$ cat src/rtl/pipeline_hazard_controller.sv
// ---------------------------------------------------------------------------
// pipeline_hazard_controller
//
// Central hazard/stall controller for the 5-stage MIPS pipeline.
//   * Forwarding selects for the Execute ALU operands and the Decode branch
//     comparator.
//   * Load-use and branch-operand interlocks (stall F/D, bubble into D/E).
//   * Wait-state FSM that holds the whole front of the pipeline while a
//     multi-cycle data-memory access completes, with a timeout that aborts
//     a hung access (bubble into M/W, sticky MemErr).
//
// Optional feature macro: STALL_PERF_CNT_EN
//   defined   -> StallCycles counts clocks with StallF=1 (saturating)
//   undefined -> StallCycles is constant zero, no counter flops
//
// Ports:
//   CLK, RST                      clock, asynchronous active-low reset
//   RsD, RtD                      source registers in Decode
//   RsE, RtE                      source registers in Execute
//   WriteRegE/M/W                 destination register per stage
//   RegWriteE/M/W                 register-write flag per stage
//   MemtoRegE, MemtoRegM          load in Execute / Memory
//   BranchD                       branch resolving in Decode
//   MemReqM, MemReadyM            data-memory request / completion
//   StallF/D/E/M                  hold enables for PC, F/D, D/E, E/M
//   FlushE, FlushW                bubble into D/E, M/W
//   ForwardAE, ForwardBE          00 regfile, 01 from W, 10 from M
//   ForwardAD, ForwardBD          branch operand from ALUOutM
//   MemErr                        sticky data-memory timeout flag
//   StallCycles                   stall performance counter
// ---------------------------------------------------------------------------
module pipeline_hazard_controller #(
  parameter int REG_ADDR_WIDTH = 5,
  parameter int MEM_TIMEOUT    = 16,
  parameter int CNT_WIDTH      = 5
) (
  input  logic                      CLK,
  input  logic                      RST,
  input  logic [REG_ADDR_WIDTH-1:0] RsD,
  input  logic [REG_ADDR_WIDTH-1:0] RtD,
  input  logic [REG_ADDR_WIDTH-1:0] RsE,
  input  logic [REG_ADDR_WIDTH-1:0] RtE,
  input  logic [REG_ADDR_WIDTH-1:0] WriteRegE,
  input  logic [REG_ADDR_WIDTH-1:0] WriteRegM,
  input  logic [REG_ADDR_WIDTH-1:0] WriteRegW,
  input  logic                      RegWriteE,
  input  logic                      RegWriteM,
  input  logic                      RegWriteW,
  input  logic                      MemtoRegE,
  input  logic                      MemtoRegM,
  input  logic                      BranchD,
  input  logic                      MemReqM,
  input  logic                      MemReadyM,
  output logic                      StallF,
  output logic                      StallD,
  output logic                      StallE,
  output logic                      StallM,
  output logic                      FlushE,
  output logic                      FlushW,
  output logic [1:0]                ForwardAE,
  output logic [1:0]                ForwardBE,
  output logic                      ForwardAD,
  output logic                      ForwardBD,
  output logic                      MemErr,
  output logic [31:0]               StallCycles
);

  localparam logic [CNT_WIDTH-1:0] TIMEOUT_CNT = CNT_WIDTH'(MEM_TIMEOUT);

  typedef enum logic [1:0] {
    ST_IDLE  = 2'd0,
    ST_WAIT  = 2'd1,
    ST_ABORT = 2'd2
  } state_t;

  state_t                 state_reg;
  logic [CNT_WIDTH-1:0]   cnt_reg;
  logic                   mem_err_reg;
  logic                   flush_w_reg;

  // Index 0 = Rs operand, index 1 = Rt operand.
  logic [REG_ADDR_WIDTH-1:0] src_d [2];
  logic [REG_ADDR_WIDTH-1:0] src_e [2];
  logic [1:0]                fwd_e [2];
  logic                      fwd_d [2];
  logic                      match_de [2];  // Decode source vs WriteRegE
  logic                      match_dm [2];  // Decode source vs WriteRegM

  assign src_d[0] = RsD;
  assign src_d[1] = RtD;
  assign src_e[0] = RsE;
  assign src_e[1] = RtE;

  // Register 0 is hard-wired to zero, so a zero source address never
  // matches anything: no forward and no interlock for it.
  genvar gi;
  generate
    for (gi = 0; gi < 2; gi++) begin : g_operand
      logic src_e_nz;
      logic src_d_nz;

      assign src_e_nz = (src_e[gi] != '0);
      assign src_d_nz = (src_d[gi] != '0);

      // Memory stage holds the younger result, so it wins over Writeback.
      assign fwd_e[gi] = (src_e_nz && RegWriteM && (WriteRegM == src_e[gi])) ? 2'b10 :
                         (src_e_nz && RegWriteW && (WriteRegW == src_e[gi])) ? 2'b01 :
                                                                               2'b00;

      assign match_de[gi] = src_d_nz && (WriteRegE == src_d[gi]);
      assign match_dm[gi] = src_d_nz && (WriteRegM == src_d[gi]);
      assign fwd_d[gi]    = RegWriteM && match_dm[gi];
    end
  endgenerate

  assign ForwardAE = fwd_e[0];
  assign ForwardBE = fwd_e[1];
  assign ForwardAD = fwd_d[0];
  assign ForwardBD = fwd_d[1];

  logic lwstall;
  logic brstall;
  logic memstall;
  logic hazstall;

  assign lwstall = MemtoRegE && (match_de[0] || match_de[1]);
  assign brstall = BranchD &&
                   ((RegWriteE && (match_de[0] || match_de[1])) ||
                    (MemtoRegM && (match_dm[0] || match_dm[1])));

  // The stall is combinational on MemReadyM so it drops in the very cycle
  // the memory completes; an N-cycle access therefore costs N-1 stalls.
  // Qualifying with RST lets the stalls fall the moment reset asserts.
  assign memstall = RST &&
                    (((state_reg == ST_IDLE) && MemReqM && !MemReadyM) ||
                     ((state_reg == ST_WAIT) && !MemReadyM && (cnt_reg < TIMEOUT_CNT)));

  // A memory hold freezes everything, so the load-use/branch bubble must
  // not be injected underneath it.
  assign hazstall = RST && !memstall && (lwstall || brstall);

  assign StallF = memstall || hazstall;
  assign StallD = memstall || hazstall;
  assign StallE = memstall;
  assign StallM = memstall;
  assign FlushE = hazstall;
  assign FlushW = flush_w_reg;
  assign MemErr = mem_err_reg;

  // Wait-state FSM. flush_w_reg is raised on the WAIT->ABORT edge so it is
  // high for exactly the ABORT cycle.
  always_ff @(posedge CLK or negedge RST) begin
    if (!RST) begin
      state_reg   <= ST_IDLE;
      cnt_reg     <= '0;
      mem_err_reg <= 1'b0;
      flush_w_reg <= 1'b0;
    end else begin
      flush_w_reg <= 1'b0;
      case (state_reg)
        ST_IDLE: begin
          if (MemReqM && !MemReadyM) begin
            state_reg <= ST_WAIT;
            cnt_reg   <= CNT_WIDTH'(1);
          end
        end
        ST_WAIT: begin
          if (MemReadyM) begin
            state_reg <= ST_IDLE;
            cnt_reg   <= '0;
          end else if (cnt_reg >= TIMEOUT_CNT) begin
            state_reg   <= ST_ABORT;
            flush_w_reg <= 1'b1;
          end else begin
            cnt_reg <= cnt_reg + CNT_WIDTH'(1);
          end
        end
        ST_ABORT: begin
          mem_err_reg <= 1'b1;
          state_reg   <= ST_IDLE;
          cnt_reg     <= '0;
        end
        default: begin
          state_reg <= ST_IDLE;
          cnt_reg   <= '0;
        end
      endcase
    end
  end

`ifdef STALL_PERF_CNT_EN
  logic [31:0] stall_cycles_reg;

  always_ff @(posedge CLK or negedge RST) begin
    if (!RST) begin
      stall_cycles_reg <= 32'd0;
    end else if (StallF && (stall_cycles_reg != 32'hFFFF_FFFF)) begin
      stall_cycles_reg <= stall_cycles_reg + 32'd1;
    end
  end

  assign StallCycles = stall_cycles_reg;
`else
  assign StallCycles = 32'd0;
`endif

endmodule

$ cat config.mk
export PLATFORM = asap7
export DESIGN_NAME = pipeline_hazard_controller
export DESIGN_NICKNAME = d
export VERILOG_FILES = /design/src/rtl/pipeline_hazard_controller.sv
export SDC_FILE = /design/constraint.sdc
export NUM_CORES = 1
export LEC_CHECK = 0
export ABC_AREA = 1
export BUFFER_PORTS_ARGS = -buffer_cell BUFx2_ASAP7_75t_R
export CAP_MARGIN = 15
export CORE_UTILIZATION = 50
export CORNER = TC
export CTS_BUF_LIST = BUFx16f_ASAP7_75t_R
export CTS_CLUSTER_DIAMETER = 15
export DETAILED_ROUTE_END_ITERATION = 7
export PLACE_DENSITY_LB_ADDON = 0.25
export SETUP_SLACK_MARGIN = 2.0
export SYNTH_ARGS = -nofsm -noshare
export SYNTH_HDL_FRONTEND = slang
export SYNTH_SLANG_ARGS = --single-unit
$ cat constraint.sdc
# times in ps, capacitances in fF
create_clock -name CLK -period 460 [get_ports CLK]
set_clock_uncertainty 20 [all_clocks]
set_input_delay 46 -clock CLK [delete_from_list [all_inputs] [get_ports CLK]]
set_output_delay 46 -clock CLK [all_outputs]
set_load 10 [all_outputs]
### Word-level counts from Yosys, hierarchy flattened

Cells that the tools add are included.

| operators by class | value |
|---|---|
| add/sub/neg operators | 1 |
| $lt $le $gt $ge | 2 |
| equality and inequality tests | 13 |
| multiplexer cells | 15 |
| reduce and logical (&&, ||, !) cells | 41 |

Operators by type and width:

| operator | number |
|---|---|
| $eq 5x5->1 | 8 |
| $logic_and 1x1->1 | 26 |
| $reduce_bool 5->1 | 4 |
| $mux 5 | 3 |
| $mux 2 | 5 |
| $pmux 5 s2 | 1 |
| $logic_or 1x1->1 | 6 |
| $add 5x1->5 const B | 1 |
| $ge 5x5->1 const B | 1 |
| $lt 5x5->1 const B | 1 |
| $mux 1 | 5 |
| $pmux 2 s2 | 1 |
| $reduce_and 2->1 | 2 |
| $ne 3x2->1 const B | 1 |
| $ne 3x3->1 const B | 1 |
| $eq 2x1->1 const B | 1 |
| $eq 2x2->1 const B | 1 |
| $logic_not 1->1 | 2 |
| $logic_not 2->1 | 1 |
| $ne 2x1->1 const B | 1 |

| storage, ports and cells | value |
|---|---|
| register bits | 9 |
| word-level logic and storage cells | 76 |

### Logic depth before layout (Yosys ltp)

Gate-level depths: netlist of run 1.

| logic depth | value |
|---|---|
| depth after elaboration | 9 |
| depth in mapped cells | 9 |
| depth with buffers taken out | 8 |

### Worst setup path before layout of run 1

OpenSTA, ideal clock, no wires.

| path | value |
|---|---|
| kind | register -> output |
| from | register state_reg[1] |
| to | output port StallF |
| arrival | 273.2 ps |
| data required time | 394.0 ps |
| slack | 120.8 ps |
| cell stages (with the launch flop) | 8 |
| buffers on the path | 1 |
| path through | DFFASRHQNx1 INVx1 OR3x2 INVx2 NAND2x1 OA21x2 AOI21x1 BUFx2 |

| on the way | value |
|---|---|
| longest elaborated chain between the ends | 9 |
| elaborated cells on any way between the ends | 12 |
| those cells by class | eq/ne (1); reduce/logical (11) |

Ends and longest elaborated chain:

| item | line | RTL |
|---|---|---|
| from (decl) | 76 | `state_t state_reg;` |
| from (signal assigned) | 154 | `state_reg <= ST_IDLE;` |
| from (signal assigned) | 163 | `state_reg <= ST_WAIT;` |
| from (signal assigned) | 169 | `state_reg <= ST_IDLE;` |
| $eq 2x1->1 or $logic_not 2->1 (tied branches) | 136, 135 |  |
| $logic_and 1x1->1 (on tied branches) (2 in a row) | 136, 135 |  |
| $logic_or 1x1->1 * | 135 | `(((state_reg == ST_IDLE) && MemReqM && !MemReadyM) \|\|` |
| $logic_and 1x1->1 * | 134 | `assign memstall = RST &&` |
| $logic_not 1->1 | 140 | `assign hazstall = RST && !memstall && (lwstall \|\| brstall);` |
| $logic_and 1x1->1 (2 in a row) | 140 |  |
| $logic_or 1x1->1 * | n/a |  |
| to (decl) | 54 | `output logic StallF,` |

Every way passes the cells marked *; elsewhere a longest branch is shown, timed or not.

### Worst setup path in the final report of run 1

| path | value |
|---|---|
| from | register state_reg[1] |
| to | output port FlushE |

| on the way | value |
|---|---|
| longest elaborated chain between the ends | 8 |
| elaborated cells on any way between the ends | 11 |
| those cells by class | eq/ne (1); reduce/logical (10) |

Ends and longest elaborated chain:

| item | line | RTL |
|---|---|---|
| $eq 2x1->1 or $logic_not 2->1 (tied branches) | 136, 135 |  |
| $logic_and 1x1->1 (on tied branches) (2 in a row) | 136, 135 |  |
| $logic_or 1x1->1 * | 135 |  |
| $logic_and 1x1->1 * | 134 |  |
| $logic_not 1->1 * | 140 |  |
| $logic_and 1x1->1 * (2 in a row) | 140 |  |
| to (decl) | 58 | `output logic FlushE,` |

Marked as above.

==> impl_metrics.csv, run 1 <==
group,metric,value,unit
grt,grtUsageTotal,7.24,%
place,globalplace.congestion,0.512,
grt,grt_pass1_wl,652,µm
clock_network,clkTransAtPathRegs,8,ps
critical_path,crit_fanout,4,
yosys,ys_top_cells_by_area,"XNOR2x2 17%, DFFASRHQNx1 16%, XOR2x2 13%",
routing,drt-total-wl,401,µm
layout,largest_reg_flops,5,
critical_path,end_kind,"output pin",
yosys,netlist_area,21.2,µm²
floorplan,die_w,8.51,µm
routing,m3_wirelength,153,µm
layout,design_area,26.9,µm²
clock_network,clock_tree.buffer_depth,2,
timing,max_freq,2.93,GHz
clock_network,htree_levels,1,
place,port_buffers,57,
routing,routedLengthm2,128,µm
routing,wl_m4,77,µm
routing,via_count_of_the_routed_design,1529,
critical_path,timing.critical_path.required,394,ps
yosys,synth.yosys.seq_area_share,16.1,%
critical_path,timing.critical_path.arrival,275,ps
clock_network,clock_sinks,9,
yosys,synth_top_cells_by_count,"35 x BUFx2, 22 x NOR2x1, 22 x XNOR2x2",
clock_network,post-cts-setup-buffer-count,0,
yosys,synth_top_flop_cell,"DFFASRHQNx1",
timing,timing_worst_slew_pin_value,73.0,ps
clock_network,cts_root_buf,"BUFx16f",
power_and_ir_drop,p_leak,19.0,nW
min_path,worst_hold_path_type,"in -> async",
yosys,synthDominantCellAreaShare,16.7,%
layout,drive_above_1_share,47.0,%
yosys,yosys_register_bits,9,
timing,report.final.slew_viol_count,0,
yosys,ys_async_sr_fraction,100,%
run_status,outcome,"finished, final reports clean",
clock_network,clock_latency,34,ps
job,drv_cap,0,
clock_network,post_cts.resized_instances,0,
critical_path,timing.setup.critical_path_class,"reg -> out",
place,placed_area,25.8,µm²
timing,report.final.setup_viol,0,
clock_network,cts_stage_hold_buffer_count,1,
grt,grt_pass1_vias,1582,
critical_path,reg2reg_setup_slack,215,ps
floorplan,die_area,72.4,µm²
floorplan,row_count,23,
yosys,yosysTopAreaCell,"XNOR2x2",
timing,grt_setup_unrepaired,"no",
routing,wire_per_inst,1.36,µm
routing,antenna_left,0,
routing,route.detailed.drc,0,
floorplan,initial_core_util,52.6,%
routing,first_iter_violations,15,
yosys,syn-mean-instance-area,0.116,µm²
power_and_ir_drop,power.density,7260,nW/µm²
layout,area_growth,27.1,%
timing,final_hold_viols,0,
layout,insertedDiodeCount,0,
layout,number_of_nets_in_the_final_layout,295,
clock_network,tritoncts,"done",
yosys,syn-instance-count,183,
timing,layout_min_cycle_time,341,ps
timing,layout_worst_path_cycle_share,74.1,%
yosys,synth_warnings,1,
critical_path,worst_setup_path_start_kind,"register",
routing,first_pass_iteration_count_of_the_detailed_router,2,
power_and_ir_drop,irDropWorstVdd,0.00316,V
routing,via_per_inst,5.18,
timing,finalSetupTns,0,ps
place,hpwlAfterDp,369,µm
clock_network,cts_buffers,3,
floorplan,chipHeight,8.51,µm
layout,num-fill-cells,228,
timing,worst_slew_margin_rel,77.2,%
yosys,yosysMostFrequentCell,"BUFx2",
floorplan,core-area,40.2,µm²
grt,largest_net_degree_at_the_start_of_global_routing,12,
yosys,count_of_cell_types_in_the_netlist,27,
grt,grt_overflow_total,0,
floorplan,io_pins,90,
layer usage:
layer  part of all wire, %  vias to the layer above  global-route usage [%]
M1                       -                      628                       -
M2                      32                      732                    14.1
M3                      38                      127                    12.5
M4                      19                       42                    4.88
M5                      10                        0                    4.69
M6                       0                        0                       0
M7                       0                        -                       0
cell usage in the layout, fill, tap and decap left out, types with 3 or more instances in the layout:
cell	n
AND2x2	4
AND3x1	3
AOI21x1	7
BUFx16f	3
BUFx2	58
DFFASRHQNx1	9
INVx1	15
NAND2x1	18
NOR2x1	22
OA21x2	4
OAI21x1	5
OR4x1	4
TIEHIx1	9
TIELOx1	32
XNOR2x2	22
XOR2x2	17
kinds of logic (layout without fill, tap and decap cells):
logic type | Yosys count | after routing | share of synthesized area (%)
simple gates | 63 | 63 | 28.6
buf+inv | 51 | 78 | 15.5
xor+xnor | 39 | 39 | 29.5
compound gates | 19 | 19 | 9.85
flops | 9 | 9 | 16.1
other cells | 2 | 41 | 0.413
worst max-delay path, cell delays in order (launching register included):
cell and delay (ps):
DFFASRHQNx1 59, INVx1 14, OR3x2 45, INVx2 19, NAND2x1 10, OA21x2 25
NAND2x1 15, NOR2x1 14, BUFx2 36
path summary, 6_finish.rpt:
kind                                          start                        to  cells after the start
hold / removal                                  RST  state_reg[0]$_DFFE_PN0P_                      2
setup reg to reg             cnt_reg[0]$_DFFE_PN0P_    cnt_reg[3]$_DFFE_PN0P_                      6
setup / recovery           state_reg[1]$_DFFE_PN0P_                    FlushE                      8
min in group CLK                          MemReadyM  state_reg[1]$_DFFE_PN0P_                      3
hold reg to reg                  MemErr$_DFFE_PN0P_        MemErr$_DFFE_PN0P_                      2
max in group asynchronous                       RST    cnt_reg[1]$_DFFE_PN0P_                      2
cell type report:
class | instances | area, µm² | share of cell area (%)
multi-input combinational | 121 | 14.4 | 53.5
clock buffer | 3 | 0.962 | 3.58
tie | 41 | 1.79 | 6.67
sequential | 9 | 3.41 | 12.7
inverter | 16 | 0.729 | 2.71
tap | 46 | 1.34 | 4.99
timing repair buffer | 58 | 4.23 | 15.7
clock inverter | 1 | 0.0437 | 0.163
metrics by stage:
stage / total power, mW / util [%] / std cells / setup WS (ps) / hold slack, ps
2_1_floorplan: 0.124 / - / 222 / 121 / 4.84
3_3_place_gp: 0.138 / 64.2 / 290 / 158 / 29.7
3_5_place_dp: 0.138 / 64.2 / 290 / 156 / 29.8
4_1_cts: 0.196 / 66.8 / 295 / 119 / 10.2
5_1_grt: 0.201 / 66.8 / 295 / 112 / 11.2
6_report: 0.195 / 66.8 / 295 / 119 / 10.8
power by group:
part	internal [mW]	total (mW)	switching, mW
registers	0.0251	0.0305	0.00537
clock network	0.0453	0.0569	0.0116
logic	0.0386	0.108	0.0692
total	0.109	0.195	0.0862
Note: power is estimated with default switching activity, not from simulation.
==> inputs of run 2 (changes only) <==
--- a/config.mk
+++ b/config.mk
@@ -5,10 +5,10 @@
 export SDC_FILE = /design/constraint.sdc
 export NUM_CORES = 1
 export LEC_CHECK = 0
-export ABC_AREA = 1
+export ABC_AREA = 0
 export BUFFER_PORTS_ARGS = -buffer_cell BUFx2_ASAP7_75t_R
 export CAP_MARGIN = 15
-export CORE_UTILIZATION = 50
+export CORE_UTILIZATION = 45
 export CORNER = TC
 export CTS_BUF_LIST = BUFx16f_ASAP7_75t_R
 export CTS_CLUSTER_DIAMETER = 15
==> constraint.sdc (replaced) <==
# times in ps, capacitances in fF
create_clock -name CLK -period 340 [get_ports CLK]
set_clock_uncertainty 20 [all_clocks]
set_input_delay 34 -clock CLK [delete_from_list [all_inputs] [get_ports CLK]]
set_output_delay 34 -clock CLK [all_outputs]
set_load 10 [all_outputs]
==> run 2 against run 1 <==
Against the previous run:
- synthesized cell count is 15% lower
- area after synthesis is 11% lower
- cell area is 7.5% lower
- largest power group unchanged
- largest cell class unchanged
- via count is 2.1% lower
==> impl_metrics.csv, run 2 <==
group,metric,value,unit
run_status,outcome,"finished, final reports clean",
timing,finalSetupTns,0,ps
layout,drive_above_1_share,49.3,%
yosys,ys_async_sr_fraction,100,%
floorplan,io_pins,90,
critical_path,crit_fanout,3,
timing,timing_worst_slew_pin_value,60.4,ps
floorplan,chipHeight,8.48,µm
grt,grt_pass1_vias,1601,
layout,fin_util,62.3,%
clock_network,clock_sinks,9,
clock_network,clkTransAtPathRegs,8,ps
timing,report.final.slew_viol_count,0,
routing,drt-total-wl,406,µm
critical_path,timing.critical_path.depth,7,
timing,final_hold_viols,0,
place,numPlacedInstances,265,
yosys,yosysTopAreaCell,"XNOR2x2",
critical_path,timing.setup.critical_path_class,"reg -> out",
layout,ff_latch_area,3.41,µm²
floorplan,row_count,23,
layout,most_common_cell_after_layout_fill_and_taps_aside,"BUFx2",
power_and_ir_drop,p_leak,17.7,nW
clock_network,post_cts.resized_instances,0,
timing,layout_min_cycle_time,310,ps
timing,max_freq,3.23,GHz
critical_path,worst_setup_path_start_kind,"register",
layout,largest_reg_flops,5,
layout,area_growth,31.5,%
clock_network,cts_stage_hold_buffer_count,2,
yosys,yosysMostFrequentCell,"XNOR2x2",
routing,wl_m4,52,µm
clock_network,clock_latency,34,ps
timing,final.hold.worst_slack,14.7,ps
critical_path,timing.critical_path.required,286,ps
clock_network,cts_root_buf,"BUFx16f",
clock_network,tritoncts,"done",
critical_path,critical_path_buf_inv_count,3,
routing,via_per_inst,5.52,
yosys,synth_top_cells_by_count,"38 x XNOR2x2, 34 x BUFx2, 12 x AND3x1, 12 x INVx1, 9 x DFFASRHQNx1",
power_and_ir_drop,irDropWorstVdd,0.00241,V
timing,final_worst_slack,30.2,ps
power_and_ir_drop,power.density,8070,nW/µm²
critical_path,crit_path_frequent_cell,"INVx1",
layout,most-common-layout-cells,"59 x BUFx2, 38 x XNOR2x2, 32 x TIELOx1, 13 x INVx1, 12 x AND3x1",
timing,grt_setup_unrepaired,"no",
critical_path,cell_family_with_most_cp_delay,"buffers and inverters",
grt,grt_pass1_wl,645,µm
place,globalplace.congestion,0.514,
yosys,synth_warnings,1,
routing,first_pass_iteration_count_of_the_detailed_router,4,
clock_network,post-cts-setup-buffer-count,0,
critical_path,r2r.worst_path.cells,5,
yosys,netlist_area,18.9,µm²
routing,first_iter_violations,19,
timing,report.final.setup_viol,0,
critical_path,crit_chain,"INVx1 > AND2x2 > AOI21x1 > OR3x1 > INVx1 > OA21x2 > BUFx2",
yosys,synth_fa_ha_area_share,0,%
place,placed_area,23.7,µm²
routing,antenna_left,0,
yosys,yosys.area_share.xor_xnor,33.2,%
routing,wire_per_inst,1.50,µm
yosys,synth_top_flop_cell,"DFFASRHQNx1",
critical_path,critical_path.slowest_cell,"DFFASRHQNx1",
grt,grt_overflow_total,0,
clock_network,cts_buffers,3,
yosys,ys_top_cells_by_area,"XNOR2x2 32%, DFFASRHQNx1 18%, BUFx2 13%",
yosys,yosys_register_bits,9,
power_and_ir_drop,fin_total_pwr,201,µW
job,drv_cap,0,
yosys,syn-instance-count,156,
clock_network,htree_levels,1,
critical_path,timing.critical_path.arrival,256,ps
routing,routedLengthm2,127,µm
floorplan,initial_core_util,47.4,%
floorplan,core-area,39.9,µm²
yosys,count_of_cell_types_in_the_netlist,27,
timing,layout_worst_path_cycle_share,91.1,%
min_path,worst_hold_path_type,"in -> reg",
yosys,synth-compound-area-share,12.4,%
yosys,synthDominantCellAreaShare,32.2,%
place,port_buffers,57,
floorplan,die_area,71.9,µm²
yosys,dominant_combinational_cell_family_by_area_after_synthesis,"XOR/XNOR gates",
layout,num-fill-cells,234,
layout,final_cell_count_no_fill,271,
routing,m3_wirelength,171,µm
yosys,synth.yosys.seq_area_share,18.0,%
grt,grtUsageTotal,7.19,%
layout,number_of_nets_in_the_final_layout,271,
place,detailedPlace.worstSlack,35.7,ps
clock_network,clock_tree.buffer_depth,2,
timing,worst_slew_margin_rel,81.1,%
routing,route.detailed.drc,0,
grt,largest_net_degree_at_the_start_of_global_routing,10,
floorplan,die_w,8.48,µm
critical_path,end_kind,"output pin",
layout,insertedDiodeCount,0,
layout,design_area,24.9,µm²
place,hpwlAfterDp,363,µm
min_path,holdPathStages,3,
critical_path,worst_path_largest_cell_delay,58,ps
yosys,fraction_of_the_mapped_netlist_area_in_simple_logic_gates,19.6,%
layout,multi_input_gate_area,12.3,µm²
yosys,syn-mean-instance-area,0.121,µm²
routing,via_count_of_the_routed_design,1497,
[run 2: changes by cell type in the layout (fill, tap and decap cells not counted), moves of 3 or more]
| cell | change |
|---|---|
| NOR2x1 | -18 |
| XOR2x2 | -17 |
| XNOR2x2 | +16 |
| NAND2x1 | -14 |
| AND3x1 | +9 |
| AOI21x1 | -5 |
| OR5x1 | +4 |
| AND4x1 | +3 |
| AO22x1 | +3 |
| OAI21x1 | -3 |
| OR3x1 | +3 |
| OR4x1 | -3 |
[run 2: cell type report]
| class | count | area share [%] |
|---|---|---|
| clock buffer | 3 | 3.87 |
| clock inverter | 1 | 0.176 |
| inverter | 12 | 2.11 |
| multi-input combinational | 98 | 49.5 |
| sequential | 9 | 13.7 |
| tap | 46 | 5.39 |
| tie | 41 | 7.21 |
| timing repair buffer | 61 | 18.0 |
[run 2: logic make-up after synthesis]
group	Yosys count
DFF	9
AOI/OAI and AO/OA	20
other	2
buffers and inverters	47
and+or+nand+nor	39
xor gates and xnor gates	39
[run 2: tightest hold or removal path, stage by stage]
cell and delay (ps):
BUFx2 19, OAI22x1 9, AND2x2 18
[run 2: routing by layer]
metal	part of all wire, %	up-vias	GRT usage [%]
M7	0	-	0
M6	0	0	0
M3	42	118	13.6
M1	-	590	-
M2	31	731	12.2
M5	13	0	4.69
M4	13	58	5.12
[run 2: worst paths after layout]
kind,from,end,slack [ps]
hold reg to reg,cnt_reg[3]$_DFFE_PN0P_,cnt_reg[3]$_DFFE_PN0P_,43
max in group asynchronous,RST,cnt_reg[0]$_DFFE_PN0P_,268
min in group asynchronous,RST,MemErr$_DFFE_PN0P_,19
hold / removal,MemReadyM,cnt_reg[0]$_DFFE_PN0P_,15
setup / recovery,state_reg[0]$_DFFE_PN0P_,StallD,30
setup reg to reg,state_reg[0]$_DFFE_PN0P_,cnt_reg[2]$_DFFE_PN0P_,91
[run 2: power by group]
group	total [mW]	switching, mW	leakage [nW]	internal, mW
sequential	0.0316	0.00540	1.39	0.0262
combinational	0.0917	0.0542	14.7	0.0375
clock	0.0774	0.0160	1.56	0.0613
